[src/rtl/i2c_target_stretch.sv]
// I2C write-only target front-end: START/STOP detect, address match/ACK, byte receive with SCL stretch
// until the local sink accepts. Optional stretch timeout enabled by defining I2C_TGT_TIMEOUT_EN.
module i2c_target_stretch #(
    parameter logic [6:0]  TGT_ADDR    = 7'h42,
    parameter int unsigned SYNC_STAGES = 2,
    parameter int unsigned STRETCH_MAX = 20000
) (
    input  logic       clk,
    input  logic       rst,
    input  logic       scl_in,
    input  logic       sda_in,
    output logic       scl_oe,
    output logic       sda_oe,
    output logic [7:0] rx_data,
    output logic       rx_valid,
    input  logic       rx_ready,
    output logic       rx_first,
    output logic       busy,
    output logic       overrun
);

    localparam logic [2:0] IDLE     = 3'd0;
    localparam logic [2:0] ADDR     = 3'd1;
    localparam logic [2:0] ADDR_ACK = 3'd2;
    localparam logic [2:0] DATA     = 3'd3;
    localparam logic [2:0] STRETCH  = 3'd4;
    localparam logic [2:0] DATA_ACK = 3'd5;

    logic [SYNC_STAGES-1:0] scl_sync, sda_sync;
    logic       scl_prev, sda_prev;
    logic       scl_s, sda_s;
    logic       scl_rise, scl_fall, start_det, stop_det;
    logic [2:0] state;
    logic [2:0] bitcnt;
    logic       byte_full;
    logic       first_armed;
    logic [7:0] shreg;

    assign scl_s = scl_sync[SYNC_STAGES-1];
    assign sda_s = sda_sync[SYNC_STAGES-1];

    // Synchronisers start at the idle-bus level so reset never fabricates an edge
    always_ff @(posedge clk) begin
        if (rst) begin
            scl_sync <= '1;
            sda_sync <= '1;
            scl_prev <= 1'b1;
            sda_prev <= 1'b1;
        end else begin
            scl_sync <= {scl_sync[SYNC_STAGES-2:0], scl_in};
            sda_sync <= {sda_sync[SYNC_STAGES-2:0], sda_in};
            scl_prev <= scl_s;
            sda_prev <= sda_s;
        end
    end

    assign scl_rise  = scl_s & ~scl_prev;
    assign scl_fall  = ~scl_s & scl_prev & ~scl_oe;
    assign start_det = scl_s & scl_prev & sda_prev & ~sda_s;
    assign stop_det  = scl_s & scl_prev & ~sda_prev & sda_s;

`ifdef I2C_TGT_TIMEOUT_EN
    logic [14:0] to_cnt;
    logic        to_hit;

    always_ff @(posedge clk) begin
        if (rst || state != STRETCH) begin
            to_cnt <= '0;
        end else if (!to_hit) begin
            to_cnt <= to_cnt + 15'd1;
        end
    end

    assign to_hit = (to_cnt == 15'(STRETCH_MAX - 1));
`else
    logic [31:0] unused_stretch_max;
    assign unused_stretch_max = 32'(STRETCH_MAX);
    assign overrun = 1'b0;
`endif

    always_ff @(posedge clk) begin
        if (rst) begin
            state       <= IDLE;
            bitcnt      <= '0;
            byte_full   <= 1'b0;
            first_armed <= 1'b0;
            shreg       <= '0;
            scl_oe      <= 1'b0;
            sda_oe      <= 1'b0;
            rx_data     <= '0;
            rx_valid    <= 1'b0;
            rx_first    <= 1'b0;
            busy        <= 1'b0;
`ifdef I2C_TGT_TIMEOUT_EN
            overrun     <= 1'b0;
`endif
        end else begin
`ifdef I2C_TGT_TIMEOUT_EN
            overrun <= 1'b0;
`endif
            if (rx_valid && rx_ready) begin
                rx_valid <= 1'b0;
                rx_first <= 1'b0;
            end
            // A pending byte survives START/STOP; only the bus-side state is discarded
            if (start_det || stop_det) begin
                state       <= start_det ? ADDR : IDLE;
                bitcnt      <= '0;
                byte_full   <= 1'b0;
                first_armed <= 1'b0;
                scl_oe      <= 1'b0;
                sda_oe      <= 1'b0;
                busy        <= 1'b0;
            end else begin
                case (state)
                    IDLE: ;
                    ADDR, DATA: begin
                        if (scl_rise) begin
                            shreg  <= {shreg[6:0], sda_s};
                            bitcnt <= bitcnt + 3'd1;
                            if (bitcnt == 3'd7) byte_full <= 1'b1;
                        end else if (scl_fall && byte_full) begin
                            byte_full <= 1'b0;
                            if (state == ADDR) begin
                                if (shreg[7:1] == TGT_ADDR && !shreg[0]) begin
                                    sda_oe <= 1'b1;
                                    state  <= ADDR_ACK;
                                end else begin
                                    state <= IDLE;
                                end
                            end else begin
                                scl_oe      <= 1'b1;
                                sda_oe      <= 1'b1;
                                rx_data     <= shreg;
                                rx_valid    <= 1'b1;
                                rx_first    <= first_armed;
                                first_armed <= 1'b0;
                                state       <= STRETCH;
                            end
                        end
                    end
                    ADDR_ACK: begin
                        if (scl_fall) begin
                            sda_oe      <= 1'b0;
                            busy        <= 1'b1;
                            first_armed <= 1'b1;
                            state       <= DATA;
                        end
                    end
                    STRETCH: begin
                        // rx_valid low here means the handshake happened last cycle; ACK is already on SDA
                        if (!rx_valid) begin
                            scl_oe <= 1'b0;
                            state  <= DATA_ACK;
                        end
`ifdef I2C_TGT_TIMEOUT_EN
                        else if (!rx_ready && to_hit) begin
                            rx_valid <= 1'b0;
                            rx_first <= 1'b0;
                            overrun  <= 1'b1;
                            scl_oe   <= 1'b0;
                            sda_oe   <= 1'b0;
                            busy     <= 1'b0;
                            state    <= IDLE;
                        end
`endif
                    end
                    DATA_ACK: begin
                        if (scl_fall) begin
                            sda_oe <= 1'b0;
                            state  <= DATA;
                        end
                    end
                    default: state <= IDLE;
                endcase
            end
        end
    end

endmodule
[config.mk]
export PLATFORM = ihp-sg13g2
export DESIGN_NAME = i2c_target_stretch
export DESIGN_NICKNAME = d
export VERILOG_FILES = /design/src/rtl/i2c_target_stretch.sv
export SDC_FILE = /design/constraint.sdc
export NUM_CORES = 1
export LEC_CHECK = 0
export BUFFER_PORTS_ARGS = -buffer_cell sg13g2_buf_2
export CELL_PAD_IN_SITES_DETAIL_PLACEMENT = 1
export CELL_PAD_IN_SITES_GLOBAL_PLACEMENT = 2
export CORE_MARGIN = 30
export CORE_UTILIZATION = 42
export CTS_CLUSTER_SIZE = 8
export DETAILED_ROUTE_END_ITERATION = 10
export GPL_TIMING_DRIVEN = 0
export PLACE_DENSITY_LB_ADDON = 0.1
export SLEW_MARGIN = 15
export SYNTH_ARGS = -nofsm -noshare
export SYNTH_HDL_FRONTEND = slang
export SYNTH_SLANG_ARGS = --single-unit
[constraint.sdc]
create_clock -name clk -period 1.6 [get_ports clk]
set_input_delay 0.16 -clock clk [delete_from_list [all_inputs] [get_ports clk]]
set_output_delay 0.16 -clock clk [all_outputs]
set_load 0.05 [all_outputs]
# --- After elaboration in Yosys (flattened, before gate mapping) ---
# Index checks and enable logic that the tools add are counted.
op_classes:
  add_sub_neg: 1
  multipliers: 0
  div: 0
  order_cmp: 0
  n_eq_ne: 20
  n_shift: 0
  muxes: 40
  bitwise: 16
  reduce_logical: 22
op_table:
  columns: ["op", "n"]
  rows:
  - ["two-way mux 1 bit", 29]
  - ["AND reduction 5 bit", 5]
  - ["two-way mux 3 bit", 6]
  - ["inequality test 2 bit (second input constant)", 6]
  - ["inequality test 3 bit (second input constant)", 4]
  - ["case mux 3 bit (4 select lines)", 1]
  - ["== test 3 bit (second input constant)", 3]
  - ["bitwise AND 1 bit", 8]
  - ["inverter 1 bit", 8]
  - ["nonzero test 2 bit", 4]
  - ["== test 7 bit (second input constant)", 1]
  - ["== test 3 x 2 -> 1 bit (second input constant)", 2]
  - ["case mux 1 bit (2 select lines)", 3]
  - ["AND reduction 3 bit", 2]
  - ["OR reduction 2 bit", 3]
  - ["inequality test 2 x 1 -> 1 bit (second input constant)", 2]
  - ["AND reduction 2 bit", 2]
  - ["adder 3 x 1 -> 3 bit (second input constant)", 1]
  - ["== test 3 x 1 -> 1 bit (second input constant)", 1]
  - ["logical AND 1 bit", 3]
  - ["zero test 3 bit", 1]
  - ["inequality test 3 x 1 -> 1 bit (second input constant)", 1]
  - ["two-way mux 2 bit", 1]
  - ["zero test 1 bit", 1]
  - ["logical OR 1 bit", 1]
totals:
  reg_bits: 35
  latchBits: 0
  ramBits: 0
  mem_bits_ro: 0
  in_bits: 5
  out_inout_bits: 14
  word_cells: 114
  mem_count: 0

# --- Logic depth before layout (Yosys ltp) ---
# Gate-level depths: netlist (run 1).
logic_depth:
  depth_word: 8
  mapped_depth: 6
  mapped_depth_nobuf: 5

# --- Least setup slack after synthesis (run 1) ---
# Ideal clock, no wire load.
synth_timing:
  path_type: "flip-flop to flip-flop"
  start: "register scl_oe"
  end: "register rx_data[5]"
  setup_ns: 0.126
  t_arrival_ns: 0.928
  required_time_ns: 1.474
  path_slack_ns: 0.546
  path_stages_with_launch: 7
  path_buffers: 1
  period_less_slack_ns: 1.054
  cell_sequence: "dfrbpq_1 > nor2_2 > and2_2 > nand4_1 > buf_4 > nand2_1 > a21oi_1"
synth_via:
  elab_chain_cells: 4
synth_rtl:
  columns: ["item", "line", "rtl"]
  rows:
  - ["from (decl)", "12", "output logic scl_oe,"]
  - ["from (signal assigned)", "88", "scl_oe <= 1'b0;"]
  - ["from (signal assigned)", "111", "scl_oe <= 1'b0;"]
  - ["from (signal assigned)", "132", "scl_oe <= 1'b1;"]
  - ["inverter 1 bit", "58", "assign scl_fall = ~scl_s & scl_prev & ~scl_oe;"]
  - ["bitwise AND 1 bit", "58", null]
  - ["logical AND 1 bit", "122", "end else if (scl_fall && byte_full) begin"]
  - ["AND reduction 5 bit (no line)", null, null]
  - ["to (signal assigned)", "134", "rx_data <= shreg;"]
  - ["to (decl)", "14", "output logic [7:0] rx_data,"]
# No other way between the ends.
# A chain may end at the register's enable or synchronous reset.

# --- Worst setup path after layout (run 1) ---
layout_timing:
  start: "register state[2]"
  end: "register byte_full"
layout_via:
  elab_chain_cells: 3
  elab_cells_between_ends: 4
  cone_classes: "eq/ne (2); reduce/logical (2)"
layout_rtl:
  columns: ["item", "line", "rtl"]
  rows:
  - ["from (decl)", "33", "logic [2:0] state;"]
  - ["from (signal assigned)", "107", "state <= start_det ? ADDR : IDLE;"]
  - ["== test 3 x 1 -> 1 bit or == test 3 x 2 -> 1 bit (tied branches)", "115", "case (state)"]
  - ["OR reduction 2 bit (*)", "115", null]
  - ["AND reduction 3 bit (no line) (*)", null, null]
  - ["to (signal assigned)", "109", "byte_full <= 1'b0;"]
  - ["to (signal assigned)", "121", "if (bitcnt == 3'd7) byte_full <= 1'b1;"]
  - ["to (signal assigned)", "123", "byte_full <= 1'b0;"]
  - ["to (decl)", "35", "logic byte_full;"]
# Mark *: on every way between the ends. The rest lies on a longest branch, timed or not.

==> results of run 1 <==
layout by cell type, fill, tap and decap left out, drive strengths merged, types with 2 or more instances in the layout:
| cell type | netlist | final |
|---|---|---|
| xor2 | 3 | 3 |
| nor2b | 6 | 6 |
| buf | 10 | 44 |
| nand4 | 4 | 4 |
| nand2 | 40 | 40 |
| and2 | 2 | 2 |
| nand2b | 7 | 7 |
| a22oi | 2 | 2 |
| a21o | 3 | 3 |
| inv | 3 | 8 |
| o21ai | 6 | 6 |
| nand3b | 2 | 2 |
| nand3 | 2 | 2 |
| tiehi | 1 | 35 |
| a21oi | 27 | 27 |
| or2 | 7 | 7 |
| dfrbpq | 35 | 35 |
| nor2 | 11 | 11 |
worst max-delay path, cell delays in order, from the launching register on:
cell	delay, ps
dfrbpq_1	190
buf_8	80
buf_1	130
nand2b_1	150
nor2b_1	170
buf_8	130
buf_1	180
nand4_1	170
a21oi_1	80
metrics by stage:
step                hold slack [ps]  setup slack (ps)  power [mW]
detailed placement            276.7             192.5       1.233
finish                        99.59             186.8       1.648
global route                  80.79             60.35       1.703
global placement              270.1             492.9       1.229
CTS                           92.09             171.4       1.665
floorplan                     265.2             546.2       1.220
flip-flops by register name, summed over array words and instances (netlist names), 2 cells and up:
signal    cells
scl_sync      2
shreg         8
bitcnt        3
rx_data       8
state         3
sda_sync      2
layer usage:
| layer | track usage | wire length (µm) |
|---|---|---|
| Metal3 | 0.06506 | 2675 |
| Metal5 | 0 | 0 |
| Metal2 | 0.09347 | 3028 |
| Metal4 | 0 | 5 |
cells by family (layout without fill, tap and decap cells):
kind of cell           after synthesis  count (layout)  share of synthesized area
AO/OA/AOI/OAI                       39              39                     0.1240
XOR/XNOR                             4               4                    0.01927
buffers and inverters               13              52                    0.04877
flip-flops                          35              35                     0.5689
multiplexers                         1               1                   0.006021
other                                2              36                   0.004816
AND/OR/NAND/NOR                     83              83                     0.2282
worst min-delay path by stage:
| stage | slack, ps | end | start |
|---|---|---|---|
| after global placement | 270 | scl_sync[1] | scl_sync[0] |
| final | 100 | scl_sync[0] | scl_in |
| after global routing | 80 | scl_sync[0] | scl_in |
| after CTS | 90 | scl_sync[0] | scl_in |
| after detailed placement | 280 | scl_sync[1] | scl_sync[0] |
| after floorplan | 270 | scl_sync[0] | scl_in |
power by group through the flow:
| stage | Clock [mW] | Sequential, mW | Combinational, mW |
|---|---|---|---|
| after floorplan | 0 | 1.19 | 0.0327 |
| after global placement | 0 | 1.19 | 0.0403 |
| after detailed placement | 0 | 1.19 | 0.0443 |
| after CTS | 0.446 | 1.17 | 0.0445 |
| after global routing | 0.478 | 1.17 | 0.0520 |
| final | 0.428 | 1.17 | 0.0457 |
area by class of cell:
| type | count | share of cell area |
|---|---|---|
| Clock inverter | 5 | 0.007500 |
| Sequential cell | 35 | 0.4725 |
| Tie cell | 36 | 0.07200 |
| Buffer | 10 | 0.03600 |
| Inverter | 3 | 0.004500 |
| Timing Repair Buffer | 25 | 0.05800 |
| Multi-Input combinational cell | 127 | 0.3135 |
| Clock buffer | 9 | 0.03600 |
==> results.sh, run 1 <==
export IMPL_synth_cells=177
export IMPL_hpwlAfterDp_mm=4.527
export IMPL_maxCapViolations=0
export IMPL_fin_setup_tns_ps=0
export IMPL_synth_flop_cell="dfrbpq_1"
export IMPL_critPathMaxFanout=8
export IMPL_ir_drop_mv=3.448
export IMPL_synth_area_leaders="dfrbpq_1, nand2_1, a21oi_1"
export IMPL_stdcell_area_um2=3629
export IMPL_worstSetupEndpointType="register"
export IMPL_clockBufferDepth=2
export IMPL_insertion_delay_ps=230
export IMPL_finalSetupViolations=0
export IMPL_numPortBuffers=16
export IMPL_vias_per_cell=5.232
export IMPL_netSwitchingFraction=0.1487
export IMPL_htree_levels=3
export IMPL_crit_start="state[2]"
export IMPL_track_usage=0.03887
export IMPL_fillers=492
export IMPL_synth_most_common_cell="nand2_1"
export IMPL_outcome="complete, no violations"
export IMPL_cp_endpoint="byte_full"
export IMPL_finClkSkew_ps=4.804
export IMPL_max_slew_margin=0.9034
export IMPL_place_congestion=0.5115
export IMPL_die_y_um=144.7
export IMPL_max_clock_freq_ghz=0.7076
export IMPL_layout_nets=252
export IMPL_combPwrFrac=0.028
export IMPL_die_area_um2=20940
export IMPL_worstSetupStartpointType="register"
export IMPL_ios=19
export IMPL_wire_per_inst_um=22.83
export IMPL_die_w_um=144.7
export IMPL_pwr_share_seq=0.713
export IMPL_cts_tree="built"
export IMPL_synth_top_cell_area_share=0.5689
export IMPL_crit_type="reg2reg"
export IMPL_diodes=0
export IMPL_overflow=0
export IMPL_grt_pass1_wl_mm=9.144
export IMPL_seq_area_frac_synth=0.5689
export IMPL_vias=1308
export IMPL_whs_path_depth=2
export IMPL_drt_total_wl_mm=5.708
export IMPL_dp_cells=236
export IMPL_clkTransAtPathRegs_ps=40
export IMPL_avgSynthCellArea_um2=17.03
export IMPL_yosys_warnings=1
export IMPL_initial_utilization=0.4314
export IMPL_cts_resized=0
export IMPL_final_core_util=0.5195
export IMPL_drtIter0Drc=105
export IMPL_rsz0062_at_grt="no"
export IMPL_p_int_mw=1.403
export IMPL_final_max_slew_viol_count=0
export IMPL_rows=22
export IMPL_final_hold_viol_count=0
export IMPL_taps=0
export IMPL_multi_input_area_um2=1138
export IMPL_rr_endpoint="byte_full"
export IMPL_firstDrtPassIters=4
export IMPL_clockRootBuffer="buf_4"
export IMPL_period_needed_ps=1413
export IMPL_stdcell_count=250
export IMPL_p_clk_frac=0.259
export IMPL_synthTopCellsByCount="nand2_1, dfrbpq_1, a21oi_1"
export IMPL_place_area_um2=3471
export IMPL_p_switching_uw=245.1
export IMPL_required_ps=1700
export IMPL_worst_pin_slew_ps=242.2
export IMPL_synthDistinctLibCells=29
export IMPL_areaGrowthSynthToFinish_pct=20.41
export IMPL_p_per_area_nw_per_um2=454.2
export IMPL_cts_hold_buf=0
export IMPL_core_area_um2=6985
export IMPL_seqCellArea_um2=1715
export IMPL_p_leak_nw=198.1
export IMPL_synth_area_um2=3014
export IMPL_grt_pass1_vias=1444
export IMPL_cts_sinks=35
export IMPL_grt_max_degree=9
export IMPL_fanout_violations=0
export IMPL_remaining_drc_errors=0
export IMPL_antenna_found_initial=0
export IMPL_ys_seq_elements=35
export IMPL_reg2reg_from="state[2]"
export IMPL_yosysTopAreaCell="dfrbpq_1"
export IMPL_numCtsBuffers=9
export IMPL_cp_arrival_ps=1510
export IMPL_cts_setup_buffers=0
export IMPL_drive_gt1_frac=0.1280
export IMPL_rrSetupSlack_ps=190
export IMPL_worst_hold_path_type="in2reg"
export IMPL_post_route_period_util=0.8832
export IMPL_drt_antenna_violating_nets=0
export IMPL_r2r_cells=8
Power figures use the tool's default switching activity.
==> run 2, diff against run 1 <==
--- a/config.mk
+++ b/config.mk
@@ -9,7 +9,7 @@
 export CELL_PAD_IN_SITES_DETAIL_PLACEMENT = 1
 export CELL_PAD_IN_SITES_GLOBAL_PLACEMENT = 2
 export CORE_MARGIN = 30
-export CORE_UTILIZATION = 42
+export CORE_UTILIZATION = 39
 export CTS_CLUSTER_SIZE = 8
 export DETAILED_ROUTE_END_ITERATION = 10
 export GPL_TIMING_DRIVEN = 0
==> constraint.sdc (replaced) <==
create_clock -name clk -period 1.4 [get_ports clk]
set_input_delay 0.14 -clock clk [delete_from_list [all_inputs] [get_ports clk]]
set_output_delay 0.14 -clock clk [all_outputs]
set_load 0.05 [all_outputs]
==> run 2 against run 1 <==
Against the previous run: cell area rose by 0.55%; fmax rose by 5.4%; combinational power rose by 16%; via count fell by 0.31%; final cell count rose by 0.80%; setup slack got worse by 130 ps; register-to-register slack got worse by 130 ps; non-clock buffer count rose by 2; clock power rose by 13%; power rose by 14%; worst hold slack got worse by 20 ps; critical path type unchanged.
==> results.sh, run 2 (synthesized netlist as in run 1, its figures left out) <==
export IMPL_drtIter0Drc=46
export IMPL_diodes=0
export IMPL_grt_max_degree=9
export IMPL_initial_utilization=0.3968
export IMPL_clockRootBuffer="buf_4"
export IMPL_final_max_slew_viol_count=0
export IMPL_vias_per_cell=5.175
export IMPL_ios=19
export IMPL_firstDrtPassIters=4
export IMPL_p_leak_nw=241.2
export IMPL_post_route_period_util=0.9578
export IMPL_track_usage=0.03702
export IMPL_holdCritStartpoint="scl_in"
export IMPL_finClkSkew_ps=4.815
export IMPL_ir_drop_mv=3.451
export IMPL_cts_sinks=35
export IMPL_critPathMaxFanout=8
export IMPL_die_y_um=147.9
export IMPL_remaining_drc_errors=0
export IMPL_drt_total_wl_mm=5.674
export IMPL_crit_slowest_cell="dfrbpq_1"
export IMPL_p_per_area_nw_per_um2=514.9
export IMPL_required_ps=1500
export IMPL_max_slew_margin=0.9074
export IMPL_core_area_um2=7595
export IMPL_hpwlAfterDp_mm=4.562
export IMPL_worstSetupEndpointType="register"
export IMPL_grt_pass1_wl_mm=8.798
export IMPL_reg_top3="rx_data: 8 flops, shreg: 8 flops"
export IMPL_reg2reg_from="state[2]"
export IMPL_numCtsBuffers=9
export IMPL_worst_hold_path_type="in2reg"
export IMPL_die_w_um=147.9
export IMPL_hold_slack_ps=79.58
export IMPL_whs_path_depth=2
export IMPL_path_cells="buf_8 -> buf_1 -> nand2b_1 -> nor2b_2 -> buf_8 -> buf_1 -> nand4_1 -> a21oi_1"
export IMPL_maxCapViolations=0
export IMPL_period_needed_ps=1341
export IMPL_die_area_um2=21880
export IMPL_drt_antenna_violating_nets=0
export IMPL_outcome="complete, no violations"
export IMPL_htree_levels=3
export IMPL_areaGrowthSynthToFinish_pct=21.07
export IMPL_max_clock_freq_ghz=0.7458
export IMPL_grt_pass1_vias=1411
export IMPL_crit_path_max_incr_delay_ps=190
export IMPL_cp_arrival_ps=1440
export IMPL_drive_gt1_frac=0.1349
export IMPL_final_hold_viol_count=0
export IMPL_clkTransAtPathRegs_ps=40
export IMPL_overflow=0
export IMPL_cts_tree="built"
export IMPL_layout_nets=254
export IMPL_r2r_cells=8
export IMPL_clockBufferDepth=2
export IMPL_numPortBuffers=16
export IMPL_crit_type="reg2reg"
export IMPL_cts_hold_buf=0
export IMPL_mostFrequentLayoutCells="nand2_1, dfrbpq_1, tiehi"
export IMPL_antenna_found_initial=0
export IMPL_finalSetupViolations=0
export IMPL_crit_start="state[2]"
export IMPL_insertion_delay_ps=220
export IMPL_taps=0
export IMPL_wire_per_inst_um=22.52
export IMPL_final_core_util=0.4804
export IMPL_vias=1304
export IMPL_place_congestion=0.5114
export IMPL_worst_pin_slew_ps=232.2
export IMPL_fanout_violations=0
export IMPL_final_common_cell="nand2_1"
export IMPL_rows=23
export IMPL_worstSetupStartpointType="register"
run 2: cell types whose count changed in the layout (fill, tap and decap cells not counted), sizes merged:
cell,previous run,this run
buf,44,46
run 2: timing repair:
action / 4_1_cts / 5_1_grt
endpoints found under the setup margin: 0 / 16
setup buffers: 0 / 2
resized for setup: 0 / 1
run 2: layout make-up:
type	instances	area (µm²)
clock buffer	9	130.6
timing repair buffer	27	226.8
sequential	35	1715
tie	36	261.3
multi-input combinational	127	1141
buffer	10	130.6
clock inverter	5	27.22
fill	525	3946
inverter	3	16.33
run 2: worst paths after layout:
check / to / slack (ps)
worst min-delay path: scl_sync[0] / 80
worst min register to register: busy / 290
worst max register to register: byte_full / 60
worst max-delay path: byte_full / 60
run 2: critical path, delay by kind of cell (launching register included):
family / cells / cell delay [ps]
DFF: 1 / 190
buffers and inverters: 4 / 490
and+or+nand+nor: 3 / 450
AOI/OAI and AO/OA: 1 / 80
run 2: per-layer routing:
metal	GRT usage	wire length, µm	vias up
Metal1	-	-	725
Metal2	0.08983	3110	573
Metal3	0.06115	2540	6
Metal4	0	23	0
Metal5	0	0	-
run 2: power by group:
group | switching, mW | internal [mW]
Clock | 0.237 | 0.246
Sequential | 0.00305 | 1.34
Combinational | 0.0348 | 0.0180
run 2: stage by stage:
step	cells	cell area [µm²]	TNS [ps]	worst slack [ps]	power [mW]
after floorplan	211	3260	0	346.2	1.395
after global placement	227	3406	0	282.6	1.405
after detailed placement	236	3471	0	33.26	1.409
after CTS	250	3629	0	2.332	1.896
after global routing	252	3649	-41.38	-26.77	1.945
final	252	3649	0	59.12	1.879
